==> config.mk <==
export PLATFORM = asap7
export DESIGN_NAME = dsp_fb_calc
export DESIGN_NICKNAME = d
export VERILOG_FILES = /design/src/rtl/dsp_fb_calc.sv
export SDC_FILE = /design/constraint.sdc
export NUM_CORES = 2
export LEC_CHECK = 0
export BUFFER_PORTS_ARGS = -buffer_cell BUFx2_ASAP7_75t_R
export CAP_MARGIN = 40
export CORE_MARGIN = 1
export CORE_UTILIZATION = 40
export CORNER = TC
export DETAILED_ROUTE_END_ITERATION = 8
export PLACE_DENSITY = 0.69
export SYNTH_ARGS = -nofsm -noshare
export SYNTH_HDL_FRONTEND = slang
export SYNTH_HIERARCHICAL = 1
export SYNTH_MINIMUM_KEEP_SIZE = 0
export SYNTH_SLANG_ARGS = --single-unit
==> constraint.sdc <==
# times in ps, capacitances in fF
create_clock -name clk -period 1130 [get_ports clk]
set_input_delay 56.5 -clock clk [delete_from_list [all_inputs] [get_ports clk]]
set_output_delay 56.5 -clock clk [all_outputs]
set_load 10 [all_outputs]
==> src/rtl/dsp_fb_calc.sv <==
// Feedback calculator: per-channel scaled charge x signal product with
// saturate/wrap output, plus a bunch-triggered sequencer that times the
// feedback-condition and DAC-update strobes.

// One channel of the 3-stage multiply/scale pipeline.
module dsp_fb_lane #(
  parameter int CW   = 21,
  parameter int SW   = 17,
  parameter int OW   = 15,
  parameter int FRAC = 12
) (
  input  logic          clk,
  input  logic          rst_n,
  input  logic [CW-1:0] charge_i,
  input  logic [SW-1:0] signal_i,
  input  logic          sat_en_i,
  output logic [OW-1:0] pout_o,
  output logic          oflow_o
);
  localparam int PW = CW + SW;
  localparam int HB = FRAC + OW - 1;   // top bit kept in the output (sign bit)

  logic signed [CW-1:0] chg_q;
  logic signed [SW-1:0] sig_q;
  logic signed [PW-1:0] prod_q, prod_d;
  logic        [OW-1:0] pout_q, pout_d;
  logic                 oflow_q, oflow_d;
  logic      [PW-1-HB:0] hi;

  // Full-width signed product; both operands sign-extended before multiply.
  always_comb prod_d = PW'(chg_q) * PW'(sig_q);

  // Overflow when the discarded high bits are not a pure sign extension.
  always_comb begin
    hi      = prod_q[PW-1:HB];
    oflow_d = !((&hi) || !(|hi));
    pout_d  = prod_q[HB:FRAC];
    if (oflow_d && sat_en_i)
      pout_d = prod_q[PW-1] ? {1'b1, {(OW-1){1'b0}}} : {1'b0, {(OW-1){1'b1}}};
  end

  // S1 input capture, S2 product, S3 scaled result.
  always_ff @(posedge clk or negedge rst_n) begin
    if (!rst_n) begin
      chg_q   <= '0;
      sig_q   <= '0;
      prod_q  <= '0;
      pout_q  <= '0;
      oflow_q <= 1'b0;
    end else begin
      chg_q   <= charge_i;
      sig_q   <= signal_i;
      prod_q  <= prod_d;
      pout_q  <= pout_d;
      oflow_q <= oflow_d;
    end
  end

  assign pout_o  = pout_q;
  assign oflow_o = oflow_q;
endmodule

module dsp_fb_calc #(
  parameter int NCH  = 2,
  parameter int CW   = 21,
  parameter int SW   = 17,
  parameter int OW   = 15,
  parameter int FRAC = 12,
  parameter int JW   = 8
) (
  input  logic              clk,
  input  logic              rst_n,
  input  logic [NCH*CW-1:0] charge_in,
  input  logic [NCH*SW-1:0] signal_in,
  input  logic              store_strb,
  input  logic              bunch_strb,
  input  logic              fb_en,
  input  logic              sat_en,
  input  logic [JW-1:0]     cond_start,
  input  logic [JW-1:0]     dac_start,
  output logic [NCH*OW-1:0] pout,
  output logic [NCH-1:0]    oflow,
  output logic              fb_cond,
  output logic              dac_clk
);
  typedef enum logic {IDLE, COUNT} st_t;

  st_t           st_q, st_d;
  logic [JW-1:0] j_q, j_d;
  logic          store_q, clr_q, fall;
  logic          fb_cond_q, fb_cond_d, dac_clk_q, dac_clk_d;
  logic [JW-1:0] cond_p1, dac_p1;
  logic          cond_hit, dac_hit;

  genvar g;
  generate
    for (g = 0; g < NCH; g++) begin : g_lane
      dsp_fb_lane #(.CW(CW), .SW(SW), .OW(OW), .FRAC(FRAC)) u_lane (
        .clk      (clk),
        .rst_n    (rst_n),
        .charge_i (charge_in[g*CW +: CW]),
        .signal_i (signal_in[g*SW +: SW]),
        .sat_en_i (sat_en),
        .pout_o   (pout[g*OW +: OW]),
        .oflow_o  (oflow[g])
      );
    end
  endgenerate

  assign cond_p1 = cond_start + JW'(1);
  assign dac_p1  = dac_start + JW'(1);
  assign fall    = store_q & ~store_strb;

  // Sequencer next state: store low wins, then start/stop/count.
  always_comb begin
    st_d = st_q;
    j_d  = j_q;
    if (!store_strb) begin
      st_d = IDLE;
      j_d  = '0;
    end else begin
      case (st_q)
        IDLE: if (bunch_strb) begin
          st_d = COUNT;
          j_d  = JW'(1);
        end
        COUNT: begin
          if (j_q == dac_p1) begin
            st_d = IDLE;
            j_d  = '0;
          end else if (j_q != {JW{1'b1}}) begin
            j_d = j_q + JW'(1);
          end
        end
        default: begin
          st_d = IDLE;
          j_d  = '0;
        end
      endcase
    end
  end

  // Strobe decode: two-clock windows from the live start values, plus clear pulse.
  always_comb begin
    cond_hit  = (st_q == COUNT) && ((j_q == cond_start) || (j_q == cond_p1));
    dac_hit   = (st_q == COUNT) && ((j_q == dac_start) || (j_q == dac_p1));
    fb_cond_d = fb_en & cond_hit;
    dac_clk_d = fb_en & (dac_hit | fall | clr_q);
  end

  // Sequencer, store-edge detector and registered strobes.
  always_ff @(posedge clk or negedge rst_n) begin
    if (!rst_n) begin
      st_q      <= IDLE;
      j_q       <= '0;
      store_q   <= 1'b0;
      clr_q     <= 1'b0;
      fb_cond_q <= 1'b0;
      dac_clk_q <= 1'b0;
    end else begin
      st_q      <= st_d;
      j_q       <= j_d;
      store_q   <= store_strb;
      clr_q     <= fall;
      fb_cond_q <= fb_cond_d;
      dac_clk_q <= dac_clk_d;
    end
  end

  assign fb_cond = fb_cond_q;
  assign dac_clk = dac_clk_q;
endmodule
==> asap7_excerpts/config.mk <==
# Excerpt of asap7/config.mk
# A value set with ?= is a default, which the design's own settings replace.
export DONT_USE_CELLS          = *x1p*_ASAP7* *xp*_ASAP7*
export DONT_USE_CELLS          += SDF* ICG*
export MIN_ROUTING_LAYER       ?= M2
export MIN_CLK_ROUTING_LAYER   ?= M4
export MAX_ROUTING_LAYER       ?= M7
==> asap7_excerpts/tech.lef <==
# Excerpt of asap7/lef/asap7_tech_1x_201209.lef
LAYER M2
  TYPE ROUTING ;
  DIRECTION HORIZONTAL ;
  WIDTH 0.018 ;
  PITCH 0.045 0.036 ;
END M2
LAYER M3
  TYPE ROUTING ;
  DIRECTION VERTICAL ;
  PITCH 0.036 ;
  WIDTH 0.018 ;
END M3
LAYER M4
  TYPE ROUTING ;
  DIRECTION HORIZONTAL ;
  PITCH 0.048 ;
  WIDTH 0.024 ;
END M4
LAYER M5
  TYPE ROUTING ;
  DIRECTION VERTICAL ;
  PITCH 0.048 ;
  WIDTH 0.024 ;
END M5
LAYER M6
  TYPE ROUTING ;
  DIRECTION HORIZONTAL ;
  PITCH 0.064 ;
  WIDTH 0.032 ;
END M6
LAYER M7
  TYPE ROUTING ;
  DIRECTION VERTICAL ;
  PITCH 0.064 ;
  WIDTH 0.032 ;
  TYPE ROUTING ;
  DIRECTION VERTICAL ;
END M7
# Excerpt of asap7/lef/asap7sc7p5t_28_R_1x_220121a.lef
SITE asap7sc7p5t
  CLASS CORE ;
  SIZE 0.054 BY 0.270 ;
END asap7sc7p5t
==> asap7_excerpts/setRC.tcl <==
# Excerpt of asap7/setRC.tcl
# kohm/um and fF/um, for estimates until the routed wires are extracted.
set_layer_rc -layer M2 -resistance 4.62311E-02 -capacitance 1.84542E-01
set_layer_rc -layer M3 -resistance 3.63251E-02 -capacitance 1.53955E-01
set_layer_rc -layer M4 -resistance 2.03083E-02 -capacitance 1.89434E-01
set_layer_rc -layer M5 -resistance 1.93005E-02 -capacitance 1.71593E-01
set_layer_rc -layer M6 -resistance 1.18619E-02 -capacitance 1.76146E-01
set_layer_rc -layer M7 -resistance 1.25311E-02 -capacitance 1.47030E-01
set_wire_rc -signal -resistance 3.23151E-02 -capacitance 1.73323E-01
set_wire_rc -clock -resistance 5.13971E-02 -capacitance 1.44549E-01
==> asap7_excerpts/cells.lib <==
/* Excerpt of the cell library that the flow read, with its values unchanged. It holds, for a
   selection of cell families, the type with the most total area after synthesis. It also covers
   part of the worst setup path after synthesis. Delay tables are given for some arcs of that path,
   cut to the rows and columns near its slews and loads. Where several tables fit an arc's edges,
   the slowest sets its delay; tables that set no delay on this path are left out. Units and nominal
   conditions, the same in each file, are given once. Other cells, attributes and tables are
   omitted. */
/* asap7/lib/NLDM/asap7sc7p5t_INVBUF_RVT_TT_nldm_220122.lib.gz */
library (asap7sc7p5t_INVBUF_RVT_TT_nldm_211120) {
  delay_model : table_lookup;
  capacitive_load_unit (1,ff);
  leakage_power_unit : "1pW";
  time_unit : "1ps";
  voltage_unit : "1V";
  nom_temperature : 25;
  nom_voltage : 0.7;
  operating_conditions (PVT_0P7V_25C) {
    process : 1;
    temperature : 25;
    voltage : 0.7;
  }
  lu_table_template (delay_template_7x7_x1) {
    variable_1 : input_net_transition;
    variable_2 : total_output_net_capacitance;
  }
  cell (BUFx2_ASAP7_75t_R) {
    area : 0.0729;
    pin (Y) {
      direction : output;
      function : "A";
      max_capacitance : 92.16;
      timing () {
        related_pin : "A";
        timing_sense : positive_unate;
        timing_type : combinational;
        cell_fall (delay_template_7x7_x1) {
          index_1 ("5, 10, 20, 40, 80");
          index_2 ("5.76, 11.52, 23.04");
          values ( \
            "26.7805, 36.4587, 55.2937", \
            "28.4881, 38.1668, 57.0363", \
            "32.0155, 41.7962, 60.6564", \
            "38.7057, 48.4234, 67.1997", \
            "48.1008, 57.9234, 76.8625" \
          );
        }
      }
    }
    pin (A) {
      direction : input;
      capacitance : 0.534279;
      rise_capacitance : 0.534279;
      fall_capacitance : 0.53423;
    }
  }
  cell (INVx1_ASAP7_75t_R) {
    area : 0.04374;
    pin (Y) {
      direction : output;
      function : "!A";
      max_capacitance : 46.08;
      timing () {
        related_pin : "A";
        timing_sense : negative_unate;
        timing_type : combinational;
        cell_rise (delay_template_7x7_x1) {
          index_1 ("10, 20, 40");
          index_2 ("0.72, 1.44, 2.88, 5.76, 11.52, 23.04, 46.08");
          values ( \
            "8.69936, 11.6159, 17.3129, 28.738, 51.4415, 96.774, 187.526", \
            "11.5932, 15.2686, 21.1646, 32.4575, 55.0418, 100.506, 191.151", \
            "15.6899, 20.6986, 28.2361, 39.9619, 62.513, 107.798, 198.791" \
          );
        }
      }
    }
    pin (A) {
      direction : input;
      capacitance : 0.619928;
      rise_capacitance : 0.619928;
      fall_capacitance : 0.619647;
    }
  }
}
/* asap7/lib/NLDM/asap7sc7p5t_OA_RVT_TT_nldm_211120.lib.gz */
library (asap7sc7p5t_OA_RVT_TT_nldm_211120) {
  lu_table_template (delay_template_7x7_x1) {
    variable_1 : input_net_transition;
    variable_2 : total_output_net_capacitance;
  }
  cell (OA21x2_ASAP7_75t_R) {
    area : 0.10206;
    pin (Y) {
      direction : output;
      function : "(A1 * B) + (A2 * B)";
      max_capacitance : 92.16;
      timing () {
        related_pin : "A1";
        timing_sense : positive_unate;
        timing_type : combinational;
        cell_fall (delay_template_7x7_x1) {
          index_1 ("10, 20, 40, 80");
          index_2 ("1.44, 2.88, 5.76");
          values ( \
            "25.1168, 28.5936, 34.3381", \
            "27.6404, 31.1131, 36.8611", \
            "32.2388, 35.7356, 41.5246", \
            "39.1001, 42.8197, 48.804" \
          );
        }
      }
    }
    pin (A1) {
      direction : input;
      capacitance : 0.554684;
      rise_capacitance : 0.547145;
      fall_capacitance : 0.554684;
    }
    pin (A2) {
      direction : input;
      capacitance : 0.584891;
      rise_capacitance : 0.583924;
      fall_capacitance : 0.584891;
    }
    pin (B) {
      direction : input;
      capacitance : 0.572654;
      rise_capacitance : 0.572654;
      fall_capacitance : 0.565111;
    }
  }
}
/* asap7/lib/NLDM/asap7sc7p5t_SEQ_RVT_TT_nldm_220123.lib */
library (asap7sc7p5t_SEQ_RVT_TT_nldm_220123) {
  lu_table_template (delay_template_7x7) {
    variable_1 : input_net_transition;
    variable_2 : total_output_net_capacitance;
  }
  cell (DFFASRHQNx1_ASAP7_75t_R) {
    area : 0.37908;
    leakage_power () {
      value : 288.555;
    }
    pin (QN) {
      direction : output;
      function : "IQN";
      max_capacitance : 46.08;
      timing () {
        related_pin : "CLK";
        timing_sense : non_unate;
        timing_type : rising_edge;
        cell_fall (delay_template_7x7) {
          index_1 ("5, 10, 20");
          index_2 ("2.88, 5.76");
          values ( \
            "67.2161, 80.6453", \
            "68.9454, 82.3745", \
            "72.3062, 85.7377" \
          );
        }
      }
    }
    pin (CLK) {
      direction : input;
      capacitance : 0.462899;
      rise_capacitance : 0.462899;
      fall_capacitance : 0.461096;
    }
    pin (D) {
      direction : input;
      capacitance : 0.561679;
      rise_capacitance : 0.561679;
      fall_capacitance : 0.558755;
    }
    pin (RESETN) {
      direction : input;
      capacitance : 0.73979;
      rise_capacitance : 0.73979;
      fall_capacitance : 0.737324;
    }
    pin (SETN) {
      direction : input;
      capacitance : 1.07945;
      rise_capacitance : 1.07724;
      fall_capacitance : 1.07945;
    }
    ff (IQN,IQNN) {
      clear : "!SETN";
      clocked_on : "CLK";
      next_state : "!D";
      preset : "!RESETN";
    }
  }
}
/* asap7/lib/NLDM/asap7sc7p5t_SIMPLE_RVT_TT_nldm_211120.lib.gz */
library (asap7sc7p5t_SIMPLE_RVT_TT_nldm_211120) {
  lu_table_template (delay_template_7x7_x1) {
    variable_1 : input_net_transition;
    variable_2 : total_output_net_capacitance;
  }
  cell (FAx1_ASAP7_75t_R) {
    area : 0.20412;
    leakage_power () {
      value : 212.189;
    }
    pin (CON) {
      direction : output;
      function : "(!A * !B) + (!A * !CI) + (!B * !CI)";
      max_capacitance : 46.08;
    }
    pin (SN) {
      direction : output;
      function : "(A * B * !CI) + (A * !B * CI) + (!A * B * CI) + (!A * !B * !CI)";
      max_capacitance : 46.08;
      timing () {
        related_pin : "B";
        timing_sense : non_unate;
        timing_type : combinational;
        cell_fall (delay_template_7x7_x1) {
          index_1 ("20, 40");
          index_2 ("0.72, 1.44");
          values ( \
            "41.1513, 55.1038", \
            "47.3629, 61.1132" \
          );
        }
      }
    }
    pin (A) {
      direction : input;
      capacitance : 1.82696;
      rise_capacitance : 1.82329;
      fall_capacitance : 1.82696;
    }
    pin (B) {
      direction : input;
      capacitance : 1.99671;
      rise_capacitance : 1.99586;
      fall_capacitance : 1.99671;
    }
    pin (CI) {
      direction : input;
      capacitance : 1.49446;
      rise_capacitance : 1.4923;
      fall_capacitance : 1.49446;
    }
  }
  cell (NAND2x1_ASAP7_75t_R) {
    area : 0.08748;
    pin (Y) {
      direction : output;
      function : "(!A) + (!B)";
      max_capacitance : 46.08;
      timing () {
        related_pin : "B";
        timing_sense : negative_unate;
        timing_type : combinational;
        cell_fall (delay_template_7x7_x1) {
          index_1 ("10, 20");
          index_2 ("1.44, 2.88, 5.76");
          values ( \
            "10.2745, 14.4145, 22.6994", \
            "13.1088, 17.7457, 25.9856" \
          );
        }
      }
    }
    pin (A) {
      direction : input;
      capacitance : 0.990183;
      rise_capacitance : 0.990183;
      fall_capacitance : 0.953971;
    }
    pin (B) {
      direction : input;
      capacitance : 0.990331;
      rise_capacitance : 0.988843;
      fall_capacitance : 0.990331;
    }
  }
  cell (NOR2x1_ASAP7_75t_R) {
    area : 0.08748;
    leakage_power () {
      value : 82.0628;
    }
    pin (Y) {
      direction : output;
      function : "(!A * !B)";
      max_capacitance : 46.08;
    }
    pin (A) {
      direction : input;
      capacitance : 1.00136;
      rise_capacitance : 0.963743;
      fall_capacitance : 1.00136;
    }
    pin (B) {
      direction : input;
      capacitance : 1.01718;
      rise_capacitance : 1.01718;
      fall_capacitance : 1.01471;
    }
  }
  cell (XNOR2x2_ASAP7_75t_R) {
    area : 0.16038;
    pin (Y) {
      direction : output;
      function : "(A * B) + (!A * !B)";
      max_capacitance : 92.16;
      timing () {
        related_pin : "B";
        timing_sense : negative_unate;
        timing_type : combinational;
        when : "!A";
        cell_rise (delay_template_7x7_x1) {
          index_1 ("20, 40");
          index_2 ("1.44, 2.88, 5.76");
          values ( \
            "32.7222, 36.0274, 42.0367", \
            "37.669, 40.9712, 46.978" \
          );
        }
      }
    }
    pin (A) {
      direction : input;
      capacitance : 0.972655;
      rise_capacitance : 0.968393;
      fall_capacitance : 0.972655;
    }
    pin (B) {
      direction : input;
      capacitance : 0.940348;
      rise_capacitance : 0.940348;
      fall_capacitance : 0.83577;
    }
  }
}
# [Cells and area after synthesis, for the excerpt's cell types]
[synth_cells_by_type] cell="FAx1" count=634 area_um2=129.412
[synth_cells_by_type] cell="DFFASRHQNx1" count=173 area_um2=65.581
[synth_cells_by_type] cell="NOR2x1" count=678 area_um2=59.311
[synth_cells_by_type] cell="INVx1" count=1219 area_um2=53.319
[synth_cells_by_type] cell="XNOR2x2" count=186 area_um2=29.831
[synth_cells_by_type] cell="BUFx2" count=190 area_um2=13.851
[synth_cells_by_type] cell="OA21x2" count=109 area_um2=11.125
[synth_cells_by_type] cell="NAND2x1" count=67 area_um2=5.861
[synth_cells_by_type] cell="other types (39)" count=830 area_um2=96.432
[synth_cells_by_type] cell="all cells" count=4086 area_um2=464.723

# [Cell delays on the worst setup path before layout]
# Ideal clock, no wire load.
[synth_path_start] path_type="reg2reg" launch_clock_arrival_ps=0.0
[synth_path_arcs] cell="DFFASRHQNx1" arc="CLK -> QN" edge_in_out="rise -> fall" in_slew_ps=0.0 fanout=4 load_cap_fF=4.72 arc_delay_ps=74.1 out_arrival_ps=74.1
[synth_path_arcs] cell="BUFx2" arc="A -> Y" edge_in_out="fall -> fall" in_slew_ps=49.8 fanout=10 load_cap_fF=8.99 arc_delay_ps=46.5 out_arrival_ps=120.6
[synth_path_arcs] cell="XNOR2x2" arc="B -> Y" edge_in_out="fall -> rise" in_slew_ps=35.0 fanout=1 load_cap_fF=0.94 arc_delay_ps=35.3 out_arrival_ps=155.8
[synth_path_arcs] cell="XNOR2x2" arc="B -> Y" edge_in_out="rise -> fall" in_slew_ps=11.2 fanout=1 load_cap_fF=0.52 arc_delay_ps=33.6 out_arrival_ps=189.4
[synth_path_arcs] cell="OR2x2" arc="B -> Y" edge_in_out="fall -> fall" in_slew_ps=8.9 fanout=1 load_cap_fF=0.53 arc_delay_ps=21.6 out_arrival_ps=211.1
[synth_path_arcs] cell="BUFx2" arc="A -> Y" edge_in_out="fall -> fall" in_slew_ps=8.5 fanout=10 load_cap_fF=8.60 arc_delay_ps=32.8 out_arrival_ps=243.8
[synth_path_arcs] cell="OA21x2" arc="B -> Y" edge_in_out="fall -> fall" in_slew_ps=32.9 fanout=1 load_cap_fF=0.59 arc_delay_ps=24.4 out_arrival_ps=268.3
[synth_path_arcs] cell="OA22x2" arc="A2 -> Y" edge_in_out="fall -> fall" in_slew_ps=8.5 fanout=1 load_cap_fF=0.52 arc_delay_ps=23.3 out_arrival_ps=291.6
[synth_path_arcs] cell="OR2x2" arc="B -> Y" edge_in_out="fall -> fall" in_slew_ps=9.3 fanout=2 load_cap_fF=2.62 arc_delay_ps=26.7 out_arrival_ps=318.3
[synth_path_arcs] cell="INVx1" arc="A -> Y" edge_in_out="fall -> rise" in_slew_ps=15.4 fanout=6 load_cap_fF=11.98 arc_delay_ps=55.2 out_arrival_ps=373.5
[synth_path_arcs] cell="FAx1" arc="B -> CON" edge_in_out="rise -> fall" in_slew_ps=106.4 fanout=2 load_cap_fF=1.97 arc_delay_ps=49.3 out_arrival_ps=422.8
[synth_path_arcs] cell="FAx1" arc="CON -> SN" edge_in_out="fall -> rise" in_slew_ps=56.3 fanout=1 load_cap_fF=0.62 arc_delay_ps=23.7 out_arrival_ps=446.4
[synth_path_arcs] cell="[3 not listed]"
[synth_path_arcs] cell="FAx1" arc="B -> SN" edge_in_out="rise -> fall" in_slew_ps=23.5 fanout=1 load_cap_fF=0.62 arc_delay_ps=40.3 out_arrival_ps=564.1
[synth_path_arcs] cell="INVx1" arc="A -> Y" edge_in_out="fall -> rise" in_slew_ps=24.3 fanout=1 load_cap_fF=1.82 arc_delay_ps=18.1 out_arrival_ps=582.2
[synth_path_arcs] cell="FAx1" arc="A -> SN" edge_in_out="rise -> fall" in_slew_ps=22.0 fanout=5 load_cap_fF=4.58 arc_delay_ps=115.1 out_arrival_ps=697.3
[synth_path_arcs] cell="XOR2x2" arc="B -> Y" edge_in_out="fall -> rise" in_slew_ps=92.5 fanout=3 load_cap_fF=2.15 arc_delay_ps=55.7 out_arrival_ps=753.1
[synth_path_arcs] cell="NAND2x1" arc="B -> Y" edge_in_out="rise -> fall" in_slew_ps=18.0 fanout=6 load_cap_fF=3.53 arc_delay_ps=19.0 out_arrival_ps=772.0
[synth_path_arcs] cell="OA21x2" arc="A1 -> Y" edge_in_out="fall -> fall" in_slew_ps=26.7 fanout=2 load_cap_fF=1.52 arc_delay_ps=29.4 out_arrival_ps=801.4
[synth_path_arcs] cell="MAJx2" arc="C -> Y" edge_in_out="fall -> fall" in_slew_ps=11.8 fanout=1 load_cap_fF=0.96 arc_delay_ps=28.1 out_arrival_ps=829.5
[synth_path_arcs] cell="MAJx2" arc="C -> Y" edge_in_out="fall -> fall" in_slew_ps=11.9 fanout=1 load_cap_fF=0.96 arc_delay_ps=28.1 out_arrival_ps=857.6
[synth_path_arcs] cell="MAJx2" arc="C -> Y" edge_in_out="fall -> fall" in_slew_ps=11.9 fanout=1 load_cap_fF=0.96 arc_delay_ps=28.1 out_arrival_ps=885.7
[synth_path_arcs] cell="MAJx2" arc="C -> Y" edge_in_out="fall -> fall" in_slew_ps=13.4 fanout=1 load_cap_fF=1.25 arc_delay_ps=29.2 out_arrival_ps=914.9
[synth_path_arcs] cell="OAI21x1" arc="B -> Y" edge_in_out="fall -> rise" in_slew_ps=13.1 fanout=1 load_cap_fF=0.94 arc_delay_ps=8.9 out_arrival_ps=923.8
[synth_path_arcs] cell="XNOR2x2" arc="B -> Y" edge_in_out="rise -> fall" in_slew_ps=17.4 fanout=1 load_cap_fF=0.56 arc_delay_ps=35.3 out_arrival_ps=959.2
[synth_capture] t_arrival_ps=959.2 required_ps=1121.5 path_slack_ps=162.3

==> reports/qor.csv <==
metric;value;unit
run status;finished, final reports clean;
number of buffers inserted during clock tree synthesis;17;
depth of the worst hold-timing path;4;
area of the die;1302;um^2
cell row count;125;
port bufs;131;
CTS sink count;173;
fraction of registers with async set/reset;100.0;%
Hold Worst Slack;9.349;ps
GRT overflow;0;
M2 wire length;3312;um
clock skew;24.31;ps
Clock Tree Root;BUFx8_ASAP7_75t_R;
Max Cap Viol;0;
number of endpoints failing setup at the final stage;0;
sequential fraction of the synthesis area;14.11;%
count of cells along the worst register-to-register path;21;
Layout Cells excl Fill;4829;
critical path launch point type;flop;
Setup crit end kind;flop;
routed wl M3;4560;um
Hold Crit Class;in -> reg;
sink of the worst hold path;g_lane[1].u_lane/sig_q[15];
CTS H-tree lvls;4;
standard cell core area;1148;um^2
primary flip-flop cell chosen by synthesis mapping;DFFASRHQNx1_ASAP7_75t_R;
Starting Density;40.47;%
number of instances in the placed design;4560;
startpoint of the worst-slack reg-to-reg timing path;g_lane[0].u_lane/sig_q[6];
Wirelength per Cell;1.874;um
summed instance area of the synthesized netlist;464.7;um^2
Pre-Repair DR Iteration Count;6;
overall fraction of global-route tracks in use;8.812;%
internal reg-to-reg setup slack;135;ps
fraction of final layout cells sized beyond drive strength 1;28.65;%
half-perimeter wire length after detailed placement;7532;um
Max-slew headroom;26.00;%
via count;30560;
num ports;132;
Max Freq;1.005;GHz
Die Y;36.09;um
clk buf depth;2;
Max Transition Viols Final;0;
post-layout min period;995.3;ps
synthesized area divided by synthesized cell count;0.1137;um^2
number of warning messages in the yosys log;34;
number of nets with antenna violations after routing;0;
sum of routed wire length over all layers;9048;um
TritonCTS clock tree;built;
vias in the first global route;29890;
cell count after synthesis;4086;
gpl congestion;0.5999;
global-route wire length before repair;15010;um
worst-skew pair later-pin latency;99;ps
endpoint arrival time on the critical path;1054;ps
PostCTS Resize Cnt;0;
number of register bits inferred by synthesis;173;
floorplan die width;36.09;um
antenna diode instance count;0;
fin worst setup slack;134.7;ps
Hold Startpoint;signal_in[32];
Synth cell types;47;
length of routed M4 wiring;1039;um
Final nets;5236;
DRC;0;
Final Cycle Share;88.08;%
area added between synthesis and finish;8.913;%
Total Neg Setup Slack;0;ps
via count normalized by instance count;6.329;
Hold Violations, Final;0;
reg2reg end;g_lane[0].u_lane/prod_q[36];
clock slew seen by the registers of the worst setup and hold paths;18;ps
pin count of the biggest net entering global routing;76;
critical path required time;1189;ps
unrepaired setup endpoints after global routing;false;
number of design-rule violations left by the first detailed-router iteration;805;
Max FO, Critical Path;23;
critical path class;reg -> reg;
measured slew at the worst slew-check pin;236.8;ps
worst slack, placed;149.3;ps
-- through the flow --
stage               instance area, um^2  util [%]
global placement                  481.3     41.91
detailed placement                481.3     41.91
finish                            506.1     44.08
floorplan                         472.2         -
CTS                               505.9     44.06
global route                      506.1     44.08
-- synthesized netlist by cell type (all sizes together), types with 58 or more instances --
master | number | area (um^2)
AND2 | 104 | 9.098
BUF | 206 | 15.75
DFFASRHQN | 173 | 65.58
FA | 634 | 129.4
INV | 1219 | 53.32
MAJ | 113 | 14.83
NAND2 | 67 | 5.861
NOR2 | 682 | 59.89
OA21 | 109 | 11.12
OR2 | 128 | 11.20
OR3 | 58 | 5.088
XNOR2 | 202 | 32.63
XOR2 | 138 | 22.15
-- worst max-delay path by stage --
stage / start / end / slack, ps / cells past startpoint
after floorplan: g_lane[1].u_lane/sig_q[4] / g_lane[1].u_lane/prod_q[34] / 162 / 25
after global placement: g_lane[1].u_lane/chg_q[7] / g_lane[1].u_lane/prod_q[31] / 159 / 22
after detailed placement: g_lane[0].u_lane/sig_q[6] / g_lane[0].u_lane/prod_q[36] / 149 / 21
after CTS: g_lane[0].u_lane/sig_q[6] / g_lane[0].u_lane/prod_q[36] / 125 / 21
after global routing: g_lane[0].u_lane/sig_q[6] / g_lane[0].u_lane/prod_q[36] / 92 / 21
final: g_lane[0].u_lane/sig_q[6] / g_lane[0].u_lane/prod_q[36] / 135 / 21
-- per-layer routing --
| metal | up-vias | global-route usage (%) | part of all wire [%] |
|---|---|---|---|
| M7 | - | 0 | 0 |
| M6 | 0 | 0 | 0 |
| M5 | 2 | 1.379 | 1.5 |
| M4 | 127 | 2.334 | 11 |
| M3 | 1872 | 17.75 | 50 |
| M2 | 17660 | 21.56 | 37 |
| M1 | 10900 | - | - |
-- cell usage in the layout (no fill, tap or decap), types with 22 or more instances in the layout --
master and count:
TIEHIx1_ASAP7_75t_R 173, OA211x2_ASAP7_75t_R 22, XNOR2x2_ASAP7_75t_R 186, OA21x2_ASAP7_75t_R 109, AND2x2_ASAP7_75t_R 104, XOR2x2_ASAP7_75t_R 137, OR4x1_ASAP7_75t_R 35, NOR2x1_ASAP7_75t_R 678
DFFASRHQNx1_ASAP7_75t_R 173, INVx1_ASAP7_75t_R 1219, BUFx3_ASAP7_75t_R 60, OR2x2_ASAP7_75t_R 128, MAJx2_ASAP7_75t_R 113, AND3x1_ASAP7_75t_R 29, BUFx2_ASAP7_75t_R 368, OR3x1_ASAP7_75t_R 57
AO21x1_ASAP7_75t_R 52, NAND2x1_ASAP7_75t_R 67, FAx1_ASAP7_75t_R 634, OAI21x1_ASAP7_75t_R 23
-- final cells by class --
type                            instances  area [um^2]
Tie cell                              173        7.567
Inverter                             1219        53.32
Sequential cell                       173        65.58
Timing Repair Buffer                  435        33.07
Clock inverter                         12        1.852
Multi-Input combinational cell       2485        329.9
Clock buffer                           19        5.686
Tap cell                              313        9.127
Fill cell                            5721        642.0
-- cell families after synthesis --
group | after synthesis | share of synthesized area [%]
adder cells (fa/ha/maj) | 747 | 31.04
XOR/XNOR | 340 | 11.79
AND/OR/NAND/NOR | 1146 | 22.13
other | 3 | 0.02824
flip-flops | 173 | 14.11
buffers and inverters | 1425 | 14.86
AO/OA/AOI/OAI | 252 | 6.046
-- state kept, by name (all words and copies together) (netlist names) --
| register | count |
|---|---|
| g_lane.u_lane/prod_q | 52 |
| g_lane.u_lane/chg_q | 42 |
| g_lane.u_lane/sig_q | 34 |
| g_lane.u_lane/pout_o | 30 |
| j_q | 8 |
| g_lane.u_lane/oflow_o | 2 |
| clr_q | 1 |
| dac_clk | 1 |
| fb_cond | 1 |
| st_q | 1 |
| store_q | 1 |
-- worst max-delay path, stage by stage (launching register included) --
cell	delay, ps
DFFASRHQNx1_ASAP7_75t_R	153
NOR2x1_ASAP7_75t_R	55
NOR2x1_ASAP7_75t_R	18
OA21x2_ASAP7_75t_R	22
OR2x2_ASAP7_75t_R	24
INVx1_ASAP7_75t_R	48
FAx1_ASAP7_75t_R	81
INVx1_ASAP7_75t_R	23
FAx1_ASAP7_75t_R	46
INVx1_ASAP7_75t_R	21
FAx1_ASAP7_75t_R	45
INVx1_ASAP7_75t_R	20
FAx1_ASAP7_75t_R	136
MAJx2_ASAP7_75t_R	63
MAJx2_ASAP7_75t_R	31
MAJx2_ASAP7_75t_R	30
MAJx2_ASAP7_75t_R	29
MAJx2_ASAP7_75t_R	29
MAJx2_ASAP7_75t_R	28
INVx1_ASAP7_75t_R	12
AOI21x1_ASAP7_75t_R	10
XNOR2x2_ASAP7_75t_R	29
-- repair_timing --
item                      in CTS  in global routing
hold endpoints to repair     136                  5
hold buffers                 235                  3
setup buffers                  0                  0
Power is not shown: default switching activity piles up to over one toggle a cycle in this logic, so the estimate is an artifact.
